This run uses the ASAP7 PDK with modified .lib files. The gates' delay, capacitance and power values were changed, so the results differ from those of the original ASAP7. The other PDK files (.lef, .gds, wire RC) are unchanged.

[src/rtl/mem_arbiter_if.sv]
// Bundle of the two requester ports and the memory port seen by mem_arbiter.
// The arbiter takes the master view; requesters and memory take the slave view.
interface mem_arbiter_if #(
   parameter int WIDTH_ADDR = 16,
   parameter int WIDTH      = 8
);
   logic                  a_req, b_req;
   logic                  a_we, b_we;
   logic [WIDTH_ADDR-1:0] a_addr, b_addr;
   logic [WIDTH-1:0]      a_wdata, b_wdata;
   logic                  a_ack, b_ack;
   logic [WIDTH-1:0]      a_rdata, b_rdata;
   logic [WIDTH_ADDR-1:0] mem_addr;
   logic                  mem_bus_dir;
   logic                  mem_load_main;
   logic                  mem_assert_main;
   logic [WIDTH-1:0]      mem_wdata;
   logic [WIDTH-1:0]      mem_rdata;
   logic [1:0]            grant;

   modport master (
      input  a_req, b_req, a_we, b_we, a_addr, b_addr, a_wdata, b_wdata, mem_rdata,
      output a_ack, b_ack, a_rdata, b_rdata, mem_addr, mem_bus_dir, mem_load_main,
             mem_assert_main, mem_wdata, grant
   );

   modport slave (
      output a_req, b_req, a_we, b_we, a_addr, b_addr, a_wdata, b_wdata, mem_rdata,
      input  a_ack, b_ack, a_rdata, b_rdata, mem_addr, mem_bus_dir, mem_load_main,
             mem_assert_main, mem_wdata, grant
   );
endinterface

[src/rtl/mem_arbiter.sv]
// Two-port round-robin arbiter for a single memory; one access per 3 cycles
// (IDLE sample, ACCESS, DONE ack). All memory controls come straight from flops.
module mem_arbiter #(
   parameter int WIDTH_ADDR = 16,
   parameter int WIDTH      = 8
) (
   input  logic          clk,
   input  logic          reset,
   mem_arbiter_if.master bus
);
   typedef enum logic [1:0] {IDLE, ACCESS, DONE} state_t;

   state_t                state_q, state_d;
   logic [1:0]            grant_q, grant_d;
   logic [1:0]            ack_q, ack_d;
   logic                  last_b_q, last_b_d;
   logic                  we_q, we_d;
   logic [WIDTH_ADDR-1:0] addr_q, addr_d;
   logic [WIDTH-1:0]      wdata_q, wdata_d;
   logic [WIDTH-1:0]      a_rdata_q, a_rdata_d;
   logic [WIDTH-1:0]      b_rdata_q, b_rdata_d;
   logic                  dir_q, dir_d;
   logic                  load_q, load_d;
   logic                  assert_q, assert_d;
   logic                  win_b;

   // B wins when alone, or when both ask and A was served last.
   assign win_b = bus.b_req & (~bus.a_req | ~last_b_q);

   always_comb begin
      state_d   = state_q;
      grant_d   = grant_q;
      ack_d     = 2'b00;
      last_b_d  = last_b_q;
      we_d      = we_q;
      addr_d    = addr_q;
      wdata_d   = wdata_q;
      a_rdata_d = a_rdata_q;
      b_rdata_d = b_rdata_q;
      dir_d     = 1'b1;
      load_d    = 1'b1;
      assert_d  = 1'b1;
      unique case (state_q)
         IDLE: begin
            if (bus.a_req || bus.b_req) begin
               state_d  = ACCESS;
               grant_d  = win_b ? 2'b10 : 2'b01;
               last_b_d = win_b;
               we_d     = win_b ? bus.b_we    : bus.a_we;
               addr_d   = win_b ? bus.b_addr  : bus.a_addr;
               wdata_d  = win_b ? bus.b_wdata : bus.a_wdata;
               // ACCESS-cycle bus controls are staged here so they leave a flop.
               dir_d    = ~we_d;
               load_d   = ~we_d;
               assert_d = we_d;
            end
         end
         ACCESS: begin
            state_d = DONE;
            ack_d   = grant_q;
            if (!we_q) begin
               if (grant_q[1]) b_rdata_d = bus.mem_rdata;
               else            a_rdata_d = bus.mem_rdata;
            end
         end
         DONE: begin
            state_d = IDLE;
            grant_d = 2'b00;
         end
         default: begin
            state_d = IDLE;
            grant_d = 2'b00;
         end
      endcase
   end

   always_ff @(posedge clk or posedge reset) begin
      if (reset) begin
         state_q   <= IDLE;
         grant_q   <= 2'b00;
         ack_q     <= 2'b00;
         last_b_q  <= 1'b1;
         we_q      <= 1'b0;
         addr_q    <= '0;
         wdata_q   <= '0;
         a_rdata_q <= '0;
         b_rdata_q <= '0;
         dir_q     <= 1'b1;
         load_q    <= 1'b1;
         assert_q  <= 1'b1;
      end else begin
         state_q   <= state_d;
         grant_q   <= grant_d;
         ack_q     <= ack_d;
         last_b_q  <= last_b_d;
         we_q      <= we_d;
         addr_q    <= addr_d;
         wdata_q   <= wdata_d;
         a_rdata_q <= a_rdata_d;
         b_rdata_q <= b_rdata_d;
         dir_q     <= dir_d;
         load_q    <= load_d;
         assert_q  <= assert_d;
      end
   end

   assign bus.grant           = grant_q;
   assign bus.a_ack           = ack_q[0];
   assign bus.b_ack           = ack_q[1];
   assign bus.a_rdata         = a_rdata_q;
   assign bus.b_rdata         = b_rdata_q;
   assign bus.mem_addr        = addr_q;
   assign bus.mem_wdata       = wdata_q;
   assign bus.mem_bus_dir     = dir_q;
   assign bus.mem_load_main   = load_q;
   assign bus.mem_assert_main = assert_q;
endmodule

[src/flat_wrapper.sv]
// flat-port wrapper written by rule: the top's interface ports become plain ports
module mem_arbiter_flat 
#(
   parameter int WIDTH_ADDR = 16,
   parameter int WIDTH      = 8
)
  (clk, reset, bus_a_req, bus_b_req, bus_a_we, bus_b_we, bus_a_addr, bus_b_addr, bus_a_wdata, bus_b_wdata, bus_mem_rdata, bus_a_ack, bus_b_ack, bus_a_rdata, bus_b_rdata, bus_mem_addr, bus_mem_bus_dir, bus_mem_load_main, bus_mem_assert_main, bus_mem_wdata, bus_grant);
  mem_arbiter_if #(.WIDTH_ADDR(WIDTH_ADDR), .WIDTH(WIDTH)) bus_i ();
  input  logic clk;
  input  logic reset;
  input wire logic [$bits(bus_i.a_req)-1:0] bus_a_req;
  input wire logic [$bits(bus_i.b_req)-1:0] bus_b_req;
  input wire logic [$bits(bus_i.a_we)-1:0] bus_a_we;
  input wire logic [$bits(bus_i.b_we)-1:0] bus_b_we;
  input wire logic [$bits(bus_i.a_addr)-1:0] bus_a_addr;
  input wire logic [$bits(bus_i.b_addr)-1:0] bus_b_addr;
  input wire logic [$bits(bus_i.a_wdata)-1:0] bus_a_wdata;
  input wire logic [$bits(bus_i.b_wdata)-1:0] bus_b_wdata;
  input wire logic [$bits(bus_i.mem_rdata)-1:0] bus_mem_rdata;
  output wire logic [$bits(bus_i.a_ack)-1:0] bus_a_ack;
  output wire logic [$bits(bus_i.b_ack)-1:0] bus_b_ack;
  output wire logic [$bits(bus_i.a_rdata)-1:0] bus_a_rdata;
  output wire logic [$bits(bus_i.b_rdata)-1:0] bus_b_rdata;
  output wire logic [$bits(bus_i.mem_addr)-1:0] bus_mem_addr;
  output wire logic [$bits(bus_i.mem_bus_dir)-1:0] bus_mem_bus_dir;
  output wire logic [$bits(bus_i.mem_load_main)-1:0] bus_mem_load_main;
  output wire logic [$bits(bus_i.mem_assert_main)-1:0] bus_mem_assert_main;
  output wire logic [$bits(bus_i.mem_wdata)-1:0] bus_mem_wdata;
  output wire logic [$bits(bus_i.grant)-1:0] bus_grant;
  assign bus_i.a_req = bus_a_req;
  assign bus_i.b_req = bus_b_req;
  assign bus_i.a_we = bus_a_we;
  assign bus_i.b_we = bus_b_we;
  assign bus_i.a_addr = bus_a_addr;
  assign bus_i.b_addr = bus_b_addr;
  assign bus_i.a_wdata = bus_a_wdata;
  assign bus_i.b_wdata = bus_b_wdata;
  assign bus_i.mem_rdata = bus_mem_rdata;
  assign bus_a_ack = bus_i.a_ack;
  assign bus_b_ack = bus_i.b_ack;
  assign bus_a_rdata = bus_i.a_rdata;
  assign bus_b_rdata = bus_i.b_rdata;
  assign bus_mem_addr = bus_i.mem_addr;
  assign bus_mem_bus_dir = bus_i.mem_bus_dir;
  assign bus_mem_load_main = bus_i.mem_load_main;
  assign bus_mem_assert_main = bus_i.mem_assert_main;
  assign bus_mem_wdata = bus_i.mem_wdata;
  assign bus_grant = bus_i.grant;
  mem_arbiter #(.WIDTH_ADDR(WIDTH_ADDR), .WIDTH(WIDTH)) u_core (.clk(clk), .reset(reset), .bus(bus_i));
endmodule
[config.mk]
export PLATFORM = asap7
export DESIGN_NAME = mem_arbiter_flat
export DESIGN_NICKNAME = d
export VERILOG_FILES = /design/src/rtl/mem_arbiter_if.sv /design/src/rtl/mem_arbiter.sv /design/src/flat_wrapper.sv
export SDC_FILE = /design/constraint.sdc
export NUM_CORES = 1
export LEC_CHECK = 0
export BC_NLDM_LIB_FILES = /design/modified/asap7sc7p5t_AO_RVT_FF_nldm_211120.lib /design/modified/asap7sc7p5t_INVBUF_RVT_FF_nldm_220122.lib /design/modified/asap7sc7p5t_OA_RVT_FF_nldm_211120.lib /design/modified/asap7sc7p5t_SIMPLE_RVT_FF_nldm_211120.lib /design/modified/asap7sc7p5t_SEQ_RVT_FF_nldm_220123.lib
export BUFFER_PORTS_ARGS = -buffer_cell BUFx3_ASAP7_75t_R
export CAP_MARGIN = 20
export CORE_UTILIZATION = 25
export CORNER = BC
export DETAILED_ROUTE_END_ITERATION = 8
export SYNTH_ARGS = -nofsm -noshare
export SYNTH_HDL_FRONTEND = slang
export SYNTH_SLANG_ARGS = --single-unit
[constraint.sdc]
# times in ps, capacitances in fF
create_clock -name clk -period 270 [get_ports clk]
set_input_delay 27 -clock clk [delete_from_list [all_inputs] [get_ports clk]]
set_output_delay 27 -clock clk [all_outputs]
set_load 3 [all_outputs]
[asap7_excerpts/config.mk]
# Excerpt of asap7/config.mk
# A value set with ?= is a default, which the design's own settings replace.
export DONT_USE_CELLS          = *x1p*_ASAP7* *xp*_ASAP7*
export DONT_USE_CELLS          += SDF* ICG*
export PLACE_DENSITY ?= 0.60
export MIN_ROUTING_LAYER       ?= M2
export MIN_CLK_ROUTING_LAYER   ?= M4
export MAX_ROUTING_LAYER       ?= M7
[asap7_excerpts/tech.lef]
# Excerpt of asap7/lef/asap7_tech_1x_201209.lef
LAYER M1
  TYPE ROUTING ;
  DIRECTION VERTICAL ;
  PITCH 0.036 ;
  WIDTH 0.018 ;
END M1
LAYER M2
  TYPE ROUTING ;
  DIRECTION HORIZONTAL ;
  WIDTH 0.018 ;
  PITCH 0.045 0.036 ;
END M2
LAYER M3
  TYPE ROUTING ;
  DIRECTION VERTICAL ;
  PITCH 0.036 ;
  WIDTH 0.018 ;
END M3
LAYER M4
  TYPE ROUTING ;
  DIRECTION HORIZONTAL ;
  PITCH 0.048 ;
  WIDTH 0.024 ;
END M4
LAYER M5
  TYPE ROUTING ;
  DIRECTION VERTICAL ;
  PITCH 0.048 ;
  WIDTH 0.024 ;
END M5
LAYER M6
  TYPE ROUTING ;
  DIRECTION HORIZONTAL ;
  PITCH 0.064 ;
  WIDTH 0.032 ;
END M6
LAYER M7
  TYPE ROUTING ;
  DIRECTION VERTICAL ;
  PITCH 0.064 ;
  WIDTH 0.032 ;
  TYPE ROUTING ;
  DIRECTION VERTICAL ;
END M7
# Excerpt of asap7/lef/asap7sc7p5t_28_R_1x_220121a.lef
SITE asap7sc7p5t
  CLASS CORE ;
  SIZE 0.054 BY 0.270 ;
END asap7sc7p5t
[asap7_excerpts/setRC.tcl]
# Excerpt of asap7/setRC.tcl
# kohm/um and fF/um, for estimates until the routed wires are extracted.
set_layer_rc -layer M2 -resistance 4.62311E-02 -capacitance 1.84542E-01
set_layer_rc -layer M3 -resistance 3.63251E-02 -capacitance 1.53955E-01
set_layer_rc -layer M4 -resistance 2.03083E-02 -capacitance 1.89434E-01
set_layer_rc -layer M5 -resistance 1.93005E-02 -capacitance 1.71593E-01
set_layer_rc -layer M6 -resistance 1.18619E-02 -capacitance 1.76146E-01
set_layer_rc -layer M7 -resistance 1.25311E-02 -capacitance 1.47030E-01
set_wire_rc -signal -resistance 3.23151E-02 -capacitance 1.73323E-01
set_wire_rc -clock -resistance 5.13971E-02 -capacitance 1.44549E-01
[asap7_excerpts/modified/cells.lib]
/* modified .lib (not the original values) */
/* An excerpt, not the whole library; the values are the modified ones that the flow read. Cells:
   for some kinds of gate, the type with the most total area after synthesis of run 1. It also
   covers part of the worst setup path after synthesis of run 1. Delay tables are given for some
   arcs of that path, cut to the rows and columns near its slews and loads. Of an arc's conditions,
   only those that set its delay on the path are kept. The other tables are samples, cut to their
   first index points. Units and nominal conditions, the same in each file, are given once.
   Everything else is left out. */
/* /design/modified/asap7sc7p5t_AO_RVT_FF_nldm_211120.lib (modified) */
library (asap7sc7p5t_AO_RVT_FF_nldm_211120) {
  delay_model : table_lookup;
  capacitive_load_unit (1,ff);
  leakage_power_unit : "1pW";
  time_unit : "1ps";
  voltage_unit : "1V";
  input_threshold_pct_fall : 50;
  input_threshold_pct_rise : 50;
  nom_voltage : 0.77;
  output_threshold_pct_fall : 50;
  output_threshold_pct_rise : 50;
  slew_lower_threshold_pct_fall : 10;
  slew_lower_threshold_pct_rise : 10;
  slew_upper_threshold_pct_fall : 90;
  slew_upper_threshold_pct_rise : 90;
  lu_table_template (delay_template_7x7_x1) {
    variable_1 : input_net_transition;
    variable_2 : total_output_net_capacitance;
  }
  power_lut_template (power_template_7x7_x1) {
    variable_1 : input_transition_time;
    variable_2 : total_output_net_capacitance;
  }
  cell (AO222x2_ASAP7_75t_R) {
    area : 0.17496;
    leakage_power () {
      value : 345.3;
    }
    pin (Y) {
      direction : output;
      function : "(A1 * A2) + (B1 * B2) + (C1 * C2)";
      timing () {
        related_pin : "A1";
        timing_sense : positive_unate;
        timing_type : combinational;
        cell_rise (delay_template_7x7_x1) {
          index_1 ("5, 10");
          index_2 ("1.44, 2.88");
          values ( \
            "17.8347, 20.4532", \
            "19.0763, 21.6846" \
          );
        }
      }
      internal_power () {
        related_pin : "C2";
        when : "(!A1 * !A2 * !B1 * !B2 * C1)";
        rise_power (power_template_7x7_x1) {
          index_1 ("5, 10");
          index_2 ("1.44, 2.88");
          values ( \
            "0.127428, 0.132126", \
            "0.124738, 0.129353" \
          );
        }
      }
    }
    pin (A1) {
      direction : input;
      capacitance : 0.69157;
    }
    pin (A2) {
      direction : input;
      capacitance : 0.652999;
    }
    pin (B1) {
      direction : input;
      capacitance : 0.687235;
    }
    pin (B2) {
      direction : input;
      capacitance : 0.63479;
    }
    pin (C1) {
      direction : input;
      capacitance : 0.73717;
    }
    pin (C2) {
      direction : input;
      capacitance : 0.688569;
    }
  }
}
/* /design/modified/asap7sc7p5t_INVBUF_RVT_FF_nldm_220122.lib (modified) */
library (asap7sc7p5t_INVBUF_RVT_FF_nldm_211120) {
  lu_table_template (delay_template_7x7_x1) {
    variable_1 : input_net_transition;
    variable_2 : total_output_net_capacitance;
  }
  power_lut_template (power_template_7x7_x1) {
    variable_1 : input_transition_time;
    variable_2 : total_output_net_capacitance;
  }
  cell (BUFx6f_ASAP7_75t_R) {
    area : 0.1458;
    leakage_power () {
      value : 571.437;
    }
    pin (Y) {
      direction : output;
      function : "A";
      timing () {
        related_pin : "A";
        timing_sense : positive_unate;
        timing_type : combinational;
        cell_fall (delay_template_7x7_x1) {
          index_1 ("5, 10, 20, 40");
          index_2 ("2.88, 5.76, 11.52, 23.04");
          values ( \
            "13.1782, 15.0211, 18.1181, 23.612", \
            "15.1026, 16.932, 20.0518, 25.5347", \
            "18.5779, 20.4357, 23.4983, 28.9782", \
            "23.5658, 25.5267, 28.7314, 34.3294" \
          );
        }
      }
    }
    pin (A) {
      direction : input;
      capacitance : 1.79977;
    }
  }
  cell (INVx1_ASAP7_75t_R) {
    area : 0.04374;
    leakage_power () {
      value : 78.9312;
    }
    pin (Y) {
      direction : output;
      function : "!A";
      timing () {
        related_pin : "A";
        timing_sense : negative_unate;
        timing_type : combinational;
        cell_fall (delay_template_7x7_x1) {
          index_1 ("20, 40, 80");
          index_2 ("1.44, 2.88");
          values ( \
            "9.44899, 13.3538", \
            "12.1055, 17.3857", \
            "15.3682, 22.3395" \
          );
        }
      }
      internal_power () {
        related_pin : "A";
        rise_power (power_template_7x7_x1) {
          index_1 ("5, 10");
          index_2 ("0.72, 1.44, 2.88");
          values ( \
            "0.0905461, 0.0932541, 0.0954761", \
            "0.0871804, 0.0888102, 0.0904597" \
          );
        }
      }
    }
    pin (A) {
      direction : input;
      capacitance : 0.834134;
    }
  }
}
/* /design/modified/asap7sc7p5t_OA_RVT_FF_nldm_211120.lib (modified) */
library (asap7sc7p5t_OA_RVT_FF_nldm_211120) {
  lu_table_template (delay_template_7x7_x1) {
    variable_1 : input_net_transition;
    variable_2 : total_output_net_capacitance;
  }
  cell (OA21x2_ASAP7_75t_R) {
    area : 0.10206;
    leakage_power () {
      value : 256.913;
    }
    pin (Y) {
      direction : output;
      function : "(A1 * B) + (A2 * B)";
      timing () {
        related_pin : "B";
        timing_sense : positive_unate;
        timing_type : combinational;
        when : "(A1 * !A2)";
        cell_rise (delay_template_7x7_x1) {
          index_1 ("10, 20");
          index_2 ("1.44, 2.88, 5.76");
          values ( \
            "21.252, 24.4131, 29.8431", \
            "23.4752, 26.6319, 32.0662" \
          );
        }
      }
    }
    pin (A1) {
      direction : input;
      capacitance : 0.853333;
    }
    pin (A2) {
      direction : input;
      capacitance : 0.894916;
    }
    pin (B) {
      direction : input;
      capacitance : 0.878123;
    }
  }
}
/* /design/modified/asap7sc7p5t_SIMPLE_RVT_FF_nldm_211120.lib (modified) */
library (asap7sc7p5t_SIMPLE_RVT_FF_nldm_250407) {
  lu_table_template (delay_template_7x7) {
    variable_1 : input_net_transition;
    variable_2 : total_output_net_capacitance;
  }
  cell (AND2x2_ASAP7_75t_R) {
    area : 0.08748;
    cell_leakage_power : 133.429;
    leakage_power () {
      value : 133.429;
    }
    pin (Y) {
      direction : output;
      function : "(A * B)";
      timing () {
        related_pin : "A";
        timing_sense : positive_unate;
        timing_type : combinational;
        cell_rise (delay_template_7x7) {
          index_1 ("5, 10, 20");
          index_2 ("1.44, 2.88, 5.76");
          values ( \
            "18.6179, 21.8059, 27.3051", \
            "19.8606, 23.0455, 28.5375", \
            "22.0784, 25.2802, 30.7885" \
          );
        }
      }
    }
    pin (A) {
      direction : input;
      capacitance : 0.661667;
    }
    pin (B) {
      direction : input;
      capacitance : 0.675103;
    }
  }
  cell (NAND2x1_ASAP7_75t_R) {
    area : 0.08748;
    cell_leakage_power : 151.887;
    leakage_power () {
      value : 151.887;
    }
    pin (Y) {
      direction : output;
      function : "(!A) + (!B)";
      timing () {
        related_pin : "B";
        timing_sense : negative_unate;
        timing_type : combinational;
        cell_rise (delay_template_7x7) {
          index_1 ("10, 20");
          index_2 ("0.72, 1.44, 2.88");
          values ( \
            "7.41368, 9.42057, 13.1957", \
            "9.54389, 12.198, 16.4016" \
          );
        }
      }
    }
    pin (A) {
      direction : input;
      capacitance : 1.46741;
    }
    pin (B) {
      direction : input;
      capacitance : 1.46955;
    }
  }
  cell (OR4x1_ASAP7_75t_R) {
    area : 0.10206;
    cell_leakage_power : 161.848;
    leakage_power () {
      value : 161.848;
    }
    pin (Y) {
      direction : output;
      function : "(A) + (B) + (C) + (D)";
      timing () {
        related_pin : "A";
        timing_sense : positive_unate;
        timing_type : combinational;
        cell_fall (delay_template_7x7) {
          index_1 ("10, 20");
          index_2 ("0.72, 1.44, 2.88");
          values ( \
            "21.8391, 24.6028, 29.1135", \
            "24.4356, 27.1859, 31.692" \
          );
        }
      }
    }
    pin (A) {
      direction : input;
      capacitance : 0.945979;
    }
    pin (B) {
      direction : input;
      capacitance : 0.883649;
    }
    pin (C) {
      direction : input;
      capacitance : 0.881761;
    }
    pin (D) {
      direction : input;
      capacitance : 0.907838;
    }
  }
  cell (TIEHIx1_ASAP7_75t_R) {
    area : 0.04374;
    cell_leakage_power : 1.06376;
    leakage_power () {
      value : 1.06376;
    }
    pin (H) {
      direction : output;
      function : "1";
    }
  }
}
/* /design/modified/asap7sc7p5t_SEQ_RVT_FF_nldm_220123.lib (modified) */
library (asap7sc7p5t_SEQ_RVT_FF_nldm_220123) {
  lu_table_template (delay_template_7x7) {
    variable_1 : input_net_transition;
    variable_2 : total_output_net_capacitance;
  }
  power_lut_template (passive_power_template_7x1) {
    variable_1 : input_transition_time;
  }
  cell (DFFASRHQNx1_ASAP7_75t_R) {
    area : 0.37908;
    leakage_power () {
      value : 436.637;
    }
    pin (QN) {
      direction : output;
      function : "IQN";
      timing () {
        related_pin : "CLK";
        timing_sense : non_unate;
        timing_type : rising_edge;
        cell_rise (delay_template_7x7) {
          index_1 ("5, 10, 20");
          index_2 ("2.88, 5.76, 11.52");
          values ( \
            "42.1379, 50.9449, 65.9262", \
            "43.5284, 52.3336, 67.3486", \
            "45.9924, 54.8003, 69.8096" \
          );
        }
      }
    }
    pin (CLK) {
      direction : input;
      capacitance : 0.613845;
      internal_power () {
        when : "(!D * !RESETN * !SETN * !QN)";
        rise_power (passive_power_template_7x1) {
          index_1 ("5, 10, 20");
          values ( \
            "0.170595, 0.168127, 0.165736" \
          );
        }
      }
    }
    pin (D) {
      direction : input;
      capacitance : 0.760583;
    }
    pin (RESETN) {
      direction : input;
      capacitance : 0.979549;
    }
    pin (SETN) {
      direction : input;
      capacitance : 1.42064;
    }
    ff (IQN,IQNN) {
      clear : "!SETN";
      clocked_on : "CLK";
      next_state : "!D";
      preset : "!RESETN";
    }
  }
}
(results with the modified .lib)
Cells and area after synthesis of run 1, for the excerpt's cell types
instances and area
  cell type        number  area of all instances (um2)
  DFFASRHQNx1      50      18.954
  AO222x2          22      3.849
  INVx1            55      2.406
  OA21x2           18      1.837
  NAND2x1          19      1.662
  BUFx6f           6       0.875
  AND2x2           3       0.262
  OR4x1            2       0.204
  TIEHIx1          1       0.044
  other types (8)  24      2.231
  total            200     32.324

Cell delays on the worst setup path before layout of run 1
Ideal clock, no wire load.

start of the path
  path type = register to register
  launch clock arrival = 0.0 ps

arc by arc
  cell type    pins       edges         slew at the input (ps)  load (fF)  cell delay (ps)
  DFFASRHQNx1  CLK to QN  rise to rise  0.0                     5.15       47.7
  INVx1        A to Y     rise to fall  36.7                    2.60       15.8
  OR4x1        A to Y     fall to fall  19.5                    1.79       28.2
  BUFx6f       A to Y     fall to fall  15.0                    10.61      21.3
  BUFx6f       A to Y     fall to fall  14.2                    10.10      20.7
  NAND2x1      B to Y     fall to rise  13.7                    0.88       8.7
  OA21x2       B to Y     rise to rise  13.2                    0.76       20.5

at the end point
  arrival time = 162.8 ps
  data required time = 256.5 ps
  path slack = 93.7 ps

(results with the modified .lib)
==> reports/metrics.cfg, run 1 <==
[grt]
grt_pass1_vias = 2694
grt_max_degree = 31
track_usage_pct = 5.707
grt_pass1_wl_um = 1293
gr-total-overflow = 0

[power_and_ir_drop]
power_density_nw_per_um2 = 24610
ir_drop_mv = 4.686
p_leak_nw = 51.86

[detailed_routing]
wirelength_um = 818
vias = 2710
drtIter0Drc = 66
ant_nets = 0
drt_first_pass_iters = 4
viasPerCell = 5.519
wl_per_cell_um = 1.666
drc = 0

[worst_setup_path]
reg2reg_depth = 4
cp-start-kind = register
cpPeakStageDelay_ps = 66
crit_fanout = 23
r2r_start = u_core.state_q[1]
cp.required_ps = 319
r2r_end = u_core.bus.mem_addr[0]
worstPathCellList = AND2x4 -> OA211x2 -> AO222x2 -> BUFx2
rrSetupSlack_ps = 52
crit_type = reg -> reg
end_kind = register
critPathSlowestCell = OA211x2
critPathArrivalTime_ps = 268

[sta]
grt_setup_unrepaired = no
worst_slew_pin_slew_ps = 135.1
fmax_mhz = 4577
final.min_clock_period_ps = 218.5
slew_headroom_pct = 57.78
final-hold-violation-count = 1
fin_tns_setup_ps = 0
skew_ps = 3.595
whs_ps = -1.136
fin_crit_sh_pct = 80.91
slew_violations = 0
setup_viol = 0

[floorplan]
core_um2 = 125.5
rows = 41
io_pins = 109
start_util_pct = 25.75
die_w_um = 13.37
dieArea_um2 = 178.8
die_y_um = 13.37

[clock_network]
clock_path_buffers = 2
cts_tree = done
htreeDepth = 2
cts.reportedPaths.clkPinSlew_ps = 26
clk_latency_ps = 52
clkSinkCount = 50
cts_resized = 0
clockRootBuffer = BUFx4
cts_made_buffers = 5

[cells_and_area]
area_growth_pct = 55.21
drive_gt1_share_pct = 54.52
postLayoutCellArea_um2 = 50.17
multi_input_area_um2 = 9.623
seqCellArea_um2 = 18.95
fill_cells = 657
final_common_cell = BUFx3
final_cell_mix = BUFx3 (109), INVx1 (54), BUFx2 (54), DFFASRHQNx1 (50), TIEHIx1 (50)
nets = 470
insertedDiodeCount = 0

[synthesis]
yosysWarnings = 1
synth_area_um2 = 32.32
synth_area_leaders = DFFASRHQNx1 (59%), AO222x2 (12%), INVx1 (7.4%), OA21x2 (5.7%), NAND2x1 (5.1%)
avgSynthCellArea_um2 = 0.1616
syn_inst = 200
ys_seq_area_share_pct = 58.64
yosysTopAreaCell = DFFASRHQNx1
ys_seq_elements = 50
synth_cell_types = 17
post-synth-top-area-fraction_pct = 58.64

[place]
dp_hpwl_um = 600.2
portBuffers = 108
routabilityCongestion = 0.5238
placed_area_um2 = 45.31

[min_path]
hold_class = in -> async

[status]
status = finished with violations
violations = negative hold slack

[flow_run]
maxCapViolations = 0

worst max-delay path by stage:
stage	startpoint	endpoint	cells past startpoint
after floorplan	reset	u_core.bus.mem_assert_main	1
final	u_core.state_q[1]	u_core.bus.mem_addr[0]	4
after global routing	u_core.state_q[1]	u_core.bus.mem_addr[0]	4
after CTS	u_core.state_q[1]	u_core.bus.mem_addr[0]	4
after detailed placement	u_core.state_q[1]	u_core.bus.b_rdata[5]	4
after global placement	u_core.state_q[1]	u_core.bus.b_rdata[5]	4
sequential cells by signal, summed over array words and instances (netlist names):
| register | count |
|---|---|
| u_core.last_b_q | 1 |
| u_core.we_q | 1 |
| u_core.ack_q | 2 |
| u_core.bus.mem_addr | 16 |
| u_core.bus.mem_wdata | 8 |
| u_core.bus.mem_bus_dir | 1 |
| u_core.bus.grant | 2 |
| u_core.bus.mem_assert_main | 1 |
| u_core.bus.b_rdata | 8 |
| u_core.state_q | 2 |
| u_core.bus.a_rdata | 8 |
timing repair:
action	4_1_cts	5_1_grt
hold buffers	53	0
hold endpoints to repair	39	0
setup buffers	0	0
layout make-up:
cell class / instances / area share, %
clock buffers: 8 / 1.976
inverters: 56 / 4.940
multi-input cells: 82 / 19.18
flip-flops and latches: 50 / 37.78
well taps: 82 / 4.766
tie cells: 50 / 4.359
repair buffers: 163 / 27.00
metal layers:
layer / wire, um / global-route usage (%) / vias up / share of wire, %
M3: 361 / 10.60 / 182 / 44
M5: 53 / 2.375 / 0 / 6.5
M4: 81 / 2.653 / 60 / 9.9
M1: - / - / 1026 / -
M6: 0 / 0 / 0 / 0
M7: 0 / 0 / - / 0
M2: 322 / 12.64 / 1442 / 39
cells in the mapped netlist, drive strengths merged:
master and count:
OR4 2, AO21 9, BUF 11, TIEHI 1, OA21 18, OA211 2
AO222 22, OR2 2, INV 56, AND2 4, AND3 2, DFFASRHQN 50
OA22 2, NAND2 19
power breakdown:
group / switching (mW) / total (mW) / leakage, nW / internal (mW)
logic: 0.464 / 0.748 / 36.7 / 0.283
clock network: 0.104 / 0.155 / 1.76 / 0.0511
registers: 0.0882 / 0.332 / 13.4 / 0.244
logic make-up after synthesis:
family / Yosys count / synth area share, %
other: 1 / 0.1353
flip-flops: 50 / 58.64
AND/OR/NAND/NOR: 29 / 8.119
buffers and inverters: 67 / 11.46
AO/OA/AOI/OAI: 53 / 21.65
critical path: cells and delay by family (launching register included):
kind / cells / cell delay, ps
AOI/OAI and AO/OA: 2 / 108
and+or+nand+nor: 1 / 31
buffers and inverters: 1 / 16
DFF: 1 / 55
per-stage QoR:
| stage | worst slack (ps) | power (mW) | utilization, % | hold slack, ps | instances |
|---|---|---|---|---|---|
| 6_report | 51.53 | 1.234 | 39.97 | -1.136 | 491 |
| 5_1_grt | 45.88 | 1.296 | 39.97 | 0.9154 | 491 |
| 4_1_cts | 52.44 | 1.247 | 39.97 | 0.07010 | 491 |
| 3_5_place_dp | 63.89 | 1.020 | 36.10 | 45.01 | 430 |
| 3_3_place_gp | 64.86 | 1.011 | 36.10 | 44.85 | 430 |
| 2_1_floorplan | 92.56 | 0.8242 | - | 32.49 | 249 |
Note: power is estimated with default switching activity, not from simulation.
==> run 2: changes to the inputs <==
Clock period 270 ps to 190 ps, I/O delays scaled along.
(results with the modified .lib)
==> reports/metrics.cfg, run 2 (synthesized netlist as in run 1, its figures left out) <==
[status]
status = finished clean

[flow_run]
maxCapViolations = 0  ; unchanged

[grt]
track_usage_pct = 6.013  ; +0.31 points
gr-total-overflow = 0  ; unchanged
grt_pass1_vias = 2962  ; +9.9%
grt_pass1_wl_um = 1383  ; +7.0%
grt_max_degree = 25  ; -19%

[clock_network]
cts_made_buffers = 5  ; unchanged
clkSinkCount = 50  ; unchanged
cts.reportedPaths.clkPinSlew_ps = 25  ; about the same
cts_resized = 0  ; unchanged
clock_path_buffers = 2  ; unchanged
clk_latency_ps = 52  ; about the same
clockRootBuffer = BUFx4
cts_tree = done
htreeDepth = 2  ; unchanged

[sta]
final.min_clock_period_ps = 183.0  ; -35.45 ps
fmax_mhz = 5464  ; +19%
fin_tns_setup_ps = 0  ; unchanged
worst_slew_pin_slew_ps = 86.78  ; -48.32 ps
setup_ws_ps = 6.983  ; -44.55 ps
final-hold-violation-count = 0  ; -1
slew_headroom_pct = 72.88  ; +15 points
fin_crit_sh_pct = 96.32  ; +15 points
grt_setup_unrepaired = no
setup_viol = 0  ; unchanged
slew_violations = 0  ; unchanged
skew_ps = 3.673  ; +0.07713 ps

[detailed_routing]
vias = 3020  ; +11%
wl_m4_um = 86  ; +6.2%
drt_first_pass_iters = 5  ; +1
drc = 0  ; unchanged
wl_per_cell_um = 1.599  ; -4.0%
route.m3.wl_um = 415  ; +15%
ant_nets = 0  ; unchanged
top_layer = M5
drtIter0Drc = 61  ; -7.6%
viasPerCell = 5.451  ; -1.2%
m2_length_um = 323  ; +0.31%
wirelength_um = 886  ; +8.3%

[floorplan]
die_w_um = 13.37  ; unchanged
rows = 41  ; unchanged
io_pins = 109  ; unchanged
die_y_um = 13.37  ; unchanged
start_util_pct = 25.75  ; unchanged
core_um2 = 125.5  ; unchanged
dieArea_um2 = 178.8  ; unchanged

[worst_setup_path]
cp-start-kind = register
crit_fanout = 11  ; -52%
critPathSlowestCell = OA211x2
cp_top_family = compound AO/OA/AOI/OAI gates
critPathBufInv = 1  ; unchanged
end_kind = register
cpPeakStageDelay_ps = 52  ; -15 ps
critPathArrivalTime_ps = 233  ; -34 ps
crit_type = reg -> reg
worstPathCellList = AND2x4 -> OA211x2 -> AO222x2 -> BUFx2
cp.required_ps = 240  ; -79 ps

[power_and_ir_drop]
ir_drop_mv = 6.135  ; +31%
p_leak_nw = 59.94  ; +16%
power_density_nw_per_um2 = 31330  ; +27%

[cells_and_area]
largest_reg_flops = 16  ; unchanged
drive_gt1_share_pct = 60.59  ; +6.1 points
area_growth_pct = 70.82
insertedDiodeCount = 0  ; unchanged
final_cell_mix = BUFx3 (113), BUFx2 (108), INVx1 (54), DFFASRHQNx1 (50), TIEHIx1 (50)
nets = 534  ; +14%
final_common_cell = BUFx3

[place]
routabilityCongestion = 0.5261  ; +0.44%
dp_hpwl_um = 609.2  ; +1.5%
portBuffers = 108  ; unchanged
place_ws_ps = 1.565  ; -62.33 ps

[min_path]
hold_class = in -> reg

## run 2: cell types whose count changed in the layout (fill, tap and decap cells not counted)
cell | before | now
BUFx6f | 1 | 5
OA211x2 | 2 | 3
BUFx3 | 109 | 113
BUFx8 | 1 | 0
BUFx2 | 54 | 108
BUFx12 | 1 | 2
## run 2: where the power goes
group	switching, mW	total, mW	internal, mW
clock network	0.143	0.219	0.0756
logic	0.662	1.05	0.386
registers	0.118	0.464	0.346
## run 2: area by class of cell
| type | instances | area [um2] |
|---|---|---|
| clock buffer | 7 | 0.9769 |
| fill | 631 | 70.32 |
| inverter | 56 | 2.479 |
| multi-input combinational | 83 | 9.739 |
| sequential | 50 | 18.95 |
| tap | 82 | 2.391 |
| tie | 50 | 2.187 |
| timing repair buffer | 226 | 18.49 |
## run 2: stage by stage
stage	std cells	total power [mW]	utilization [%]	hold slack, ps	instance area, um2
4_1_cts	547	1.744	43.58	-5.438	54.70
3_5_place_dp	438	1.472	36.84	36.76	46.25
2_1_floorplan	249	1.171	-	24.49	34.47
6_report	554	1.730	43.98	2.426	55.21
5_1_grt	554	1.812	43.98	0.1377	55.21
3_3_place_gp	438	1.461	36.84	36.85	46.25
## run 2: worst register-to-register path: stages, from the launching register on
cell and delay, ps:
DFFASRHQNx1 49, AND2x4 29, OA211x2 52, AO222x2 37, BUFx2 16
## run 2: path summary, 6_finish.rpt
path,start,slack [ps],cells past startpoint,end
setup / recovery,u_core.state_q[1],7,4,u_core.bus.mem_wdata[0]
hold / removal,bus_mem_rdata[7],2,3,u_core.bus.b_rdata[7]
setup reg to reg,u_core.state_q[1],7,4,u_core.bus.mem_wdata[0]
hold reg to reg,u_core.bus.mem_wdata[5],50,2,u_core.bus.mem_wdata[5]
max in group asynchronous,reset,108,5,u_core.bus.mem_addr[2]
min in group asynchronous,reset,12,4,u_core.bus.a_rdata[0]
## run 2: routing by layer
metal / GRT usage (%) / vias up
M4: 2.742 / 62
M1: - / 1156
M5: 2.701 / 0
M2: 12.70 / 1624
M3: 11.58 / 178
M7: 0 / -
M6: 0 / 0
## run 2: repair_timing
| item | CTS | global route |
|---|---|---|
| pin swaps | 1 | 1 |
| setup endpoints to repair | 12 | 2 |
| hold endpoints to repair | 59 | 10 |
| gates cloned | 1 | 0 |
| hold buffers | 101 | 7 |
| setup buffers | 0 | 0 |
==> run 3: changes to the inputs <==
Settings changed: PLACE_DENSITY_LB_ADDON set to 0.1.
(results with the modified .lib)
==> reports/metrics.cfg, run 3 (synthesized netlist as in run 1, its figures left out) <==
[power_and_ir_drop]
comb_power_share_pct = 59.8  ; -0.7 points
p_leak_nw = 59.88  ; -0.11%
p_int_uw = 802.3  ; -0.61%
power_mw = 1.721  ; -0.53%
seq_power_share_pct = 26.7  ; about the same
p_switching_uw = 918.5  ; -0.46%
clkPwrFrac_pct = 13.4  ; +0.8 points
ir_drop_mv = 4.809  ; -22%
p_sw_share_pct = 53.37  ; about the same
power_density_nw_per_um2 = 31150  ; -0.58%

[sta]
fmax_mhz = 5707  ; +4.4%
setup_viol = 0  ; unchanged
worst_slew_pin_slew_ps = 107.2  ; +20.38 ps
grt_setup_unrepaired = no
slew_violations = 0  ; unchanged
fin_tns_setup_ps = 0  ; unchanged
fin_crit_sh_pct = 92.23  ; -4.1 points
skew_ps = 4.218  ; +0.5451 ps
setup_ws_ps = 14.77  ; +7.786 ps
slew_headroom_pct = 66.51  ; -6.4 points
final.min_clock_period_ps = 175.2  ; -7.786 ps
final-hold-violation-count = 0  ; unchanged

[clock_network]
cts_tree = done
clkSinkCount = 50  ; unchanged
cts_made_buffers = 5  ; unchanged
clk_latency_ps = 53  ; about the same
htreeDepth = 2  ; unchanged
clock_path_buffers = 2  ; unchanged
clockRootBuffer = BUFx4
cts.reportedPaths.clkPinSlew_ps = 27  ; +2 ps

[cells_and_area]
insertedDiodeCount = 0  ; unchanged
nets = 535  ; +0.19%
final_cell_mix = BUFx3 (116), BUFx2 (108), INVx1 (55), DFFASRHQNx1 (50), TIEHIx1 (50)
fill_cells = 692  ; +9.7%
final_common_cell = BUFx3
largest_reg_flops = 16  ; unchanged
area_growth_pct = 70.91  ; about the same
drive_gt1_share_pct = 60.55  ; about the same

[detailed_routing]
ant_nets = 0  ; unchanged
viasPerCell = 5.239  ; -3.9%
drc = 0  ; unchanged
wirelength_um = 843  ; -4.9%
vias = 2913  ; -3.5%
drtIter0Drc = 34  ; -44%
drt_first_pass_iters = 4  ; -1
wl_per_cell_um = 1.516  ; -5.2%

[floorplan]
rows = 41  ; unchanged
io_pins = 109  ; unchanged
start_util_pct = 25.75  ; unchanged
dieArea_um2 = 178.8  ; unchanged
core_um2 = 125.5  ; unchanged
die_w_um = 13.37  ; unchanged
die_y_um = 13.37  ; unchanged

[worst_setup_path]
cp-start-kind = register
critPathArrivalTime_ps = 216  ; -17 ps
crit_type = reg -> reg
critPathSlowestCell = AND2x2
end_kind = register
cp.required_ps = 231  ; -9 ps
cpPeakStageDelay_ps = 55  ; +4 ps
worstPathCellList = OA21x2 -> AND2x2 -> AO222x2
crit_fanout = 24  ; +13

[grt]
grt_pass1_vias = 2939  ; -0.78%
track_usage_pct = 5.886  ; -0.13 points
gr-total-overflow = 0  ; unchanged
grt_pass1_wl_um = 1358  ; -1.8%
grt_max_degree = 25  ; unchanged

[flow_run]
maxCapViolations = 0  ; unchanged

[place]
portBuffers = 108  ; unchanged
place_ws_ps = 1.970  ; +0.4054 ps
routabilityCongestion = 0.5124  ; -2.6%
dp_hpwl_um = 604  ; -0.85%

[min_path]
hold_class = in -> reg

[status]
status = finished clean

run 3: changes by cell type in the layout (fill, tap and decap cells not counted):
cell / before / now
INVx3: 0 / 1
BUFx3: 113 / 116
BUFx6f: 5 / 3
INVx2: 2 / 1
INVx1: 54 / 55
run 3: through the flow:
step	instance area, um2	hold slack, ps	cells	utilization (%)
floorplan	34.47	24.49	249	-
global placement	46.20	36.72	439	36.81
detailed placement	46.20	36.61	439	36.81
CTS	54.73	-18.67	549	43.60
global route	55.24	0.8336	556	44.01
finish	55.24	2.153	556	44.01
run 3: repair_timing:
item / in CTS / in global routing
endpoints found under the hold margin: 47 / 4
hold buffers: 101 / 7
endpoints found under the setup margin: 20 / 0
setup buffers: 0 / 0
resized for setup: 0 / 0
run 3: layout make-up:
type,instances,area (um2),share of cell area [%]
clock inverters,1,0.07290,0.1320
clock buffers,7,0.9769,1.768
flip-flops and latches,50,18.95,34.31
well taps,82,2.391,4.328
multi-input cells,83,9.739,17.63
inverters,56,2.464,4.460
tie cells,50,2.187,3.959
repair buffers,227,18.46,33.41
run 3: metal layers:
metal / vias up / share of wire [%] / track usage (%) / wire, um
M2: 1533 / 41 / 13.01 / 342
M3: 163 / 44 / 11.03 / 370
M5: 0 / 6.9 / 2.515 / 58
M1: 1159 / - / - / -
M6: 0 / 0 / 0 / 0
M7: - / 0 / 0 / 0
M4: 58 / 8.5 / 2.564 / 72
run 3: path summary, 6_finish.rpt:
check                                     from                       to  slack (ps)  cells after the start
max                            u_core.last_b_q  u_core.bus.mem_wdata[2]          15                      3
min                             bus_a_addr[15]  u_core.bus.mem_addr[15]           2                      3
max reg2reg                    u_core.last_b_q  u_core.bus.mem_wdata[2]          15                      3
min reg2reg                u_core.bus.grant[0]      u_core.bus.grant[0]          50                      2
max in group asynchronous                reset   u_core.bus.mem_addr[0]         113                      4
min in group asynchronous                reset              u_core.we_q           5                      3
run 3: power groups by stage:
stage	Clock (mW)	Combinational, mW	Sequential [mW]
2_1_floorplan	0	0.706	0.466
3_3_place_gp	0	0.999	0.467
3_5_place_dp	0	1.00	0.467
4_1_cts	0.238	1.05	0.462
5_1_grt	0.246	1.09	0.470
6_report	0.231	1.03	0.460
run 3: critical path: cells and delay by family (launching register included):
| kind | cells | cell delay, ps |
|---|---|---|
| simple gates | 1 | 55 |
| compound gates | 2 | 59 |
| flops | 1 | 46 |
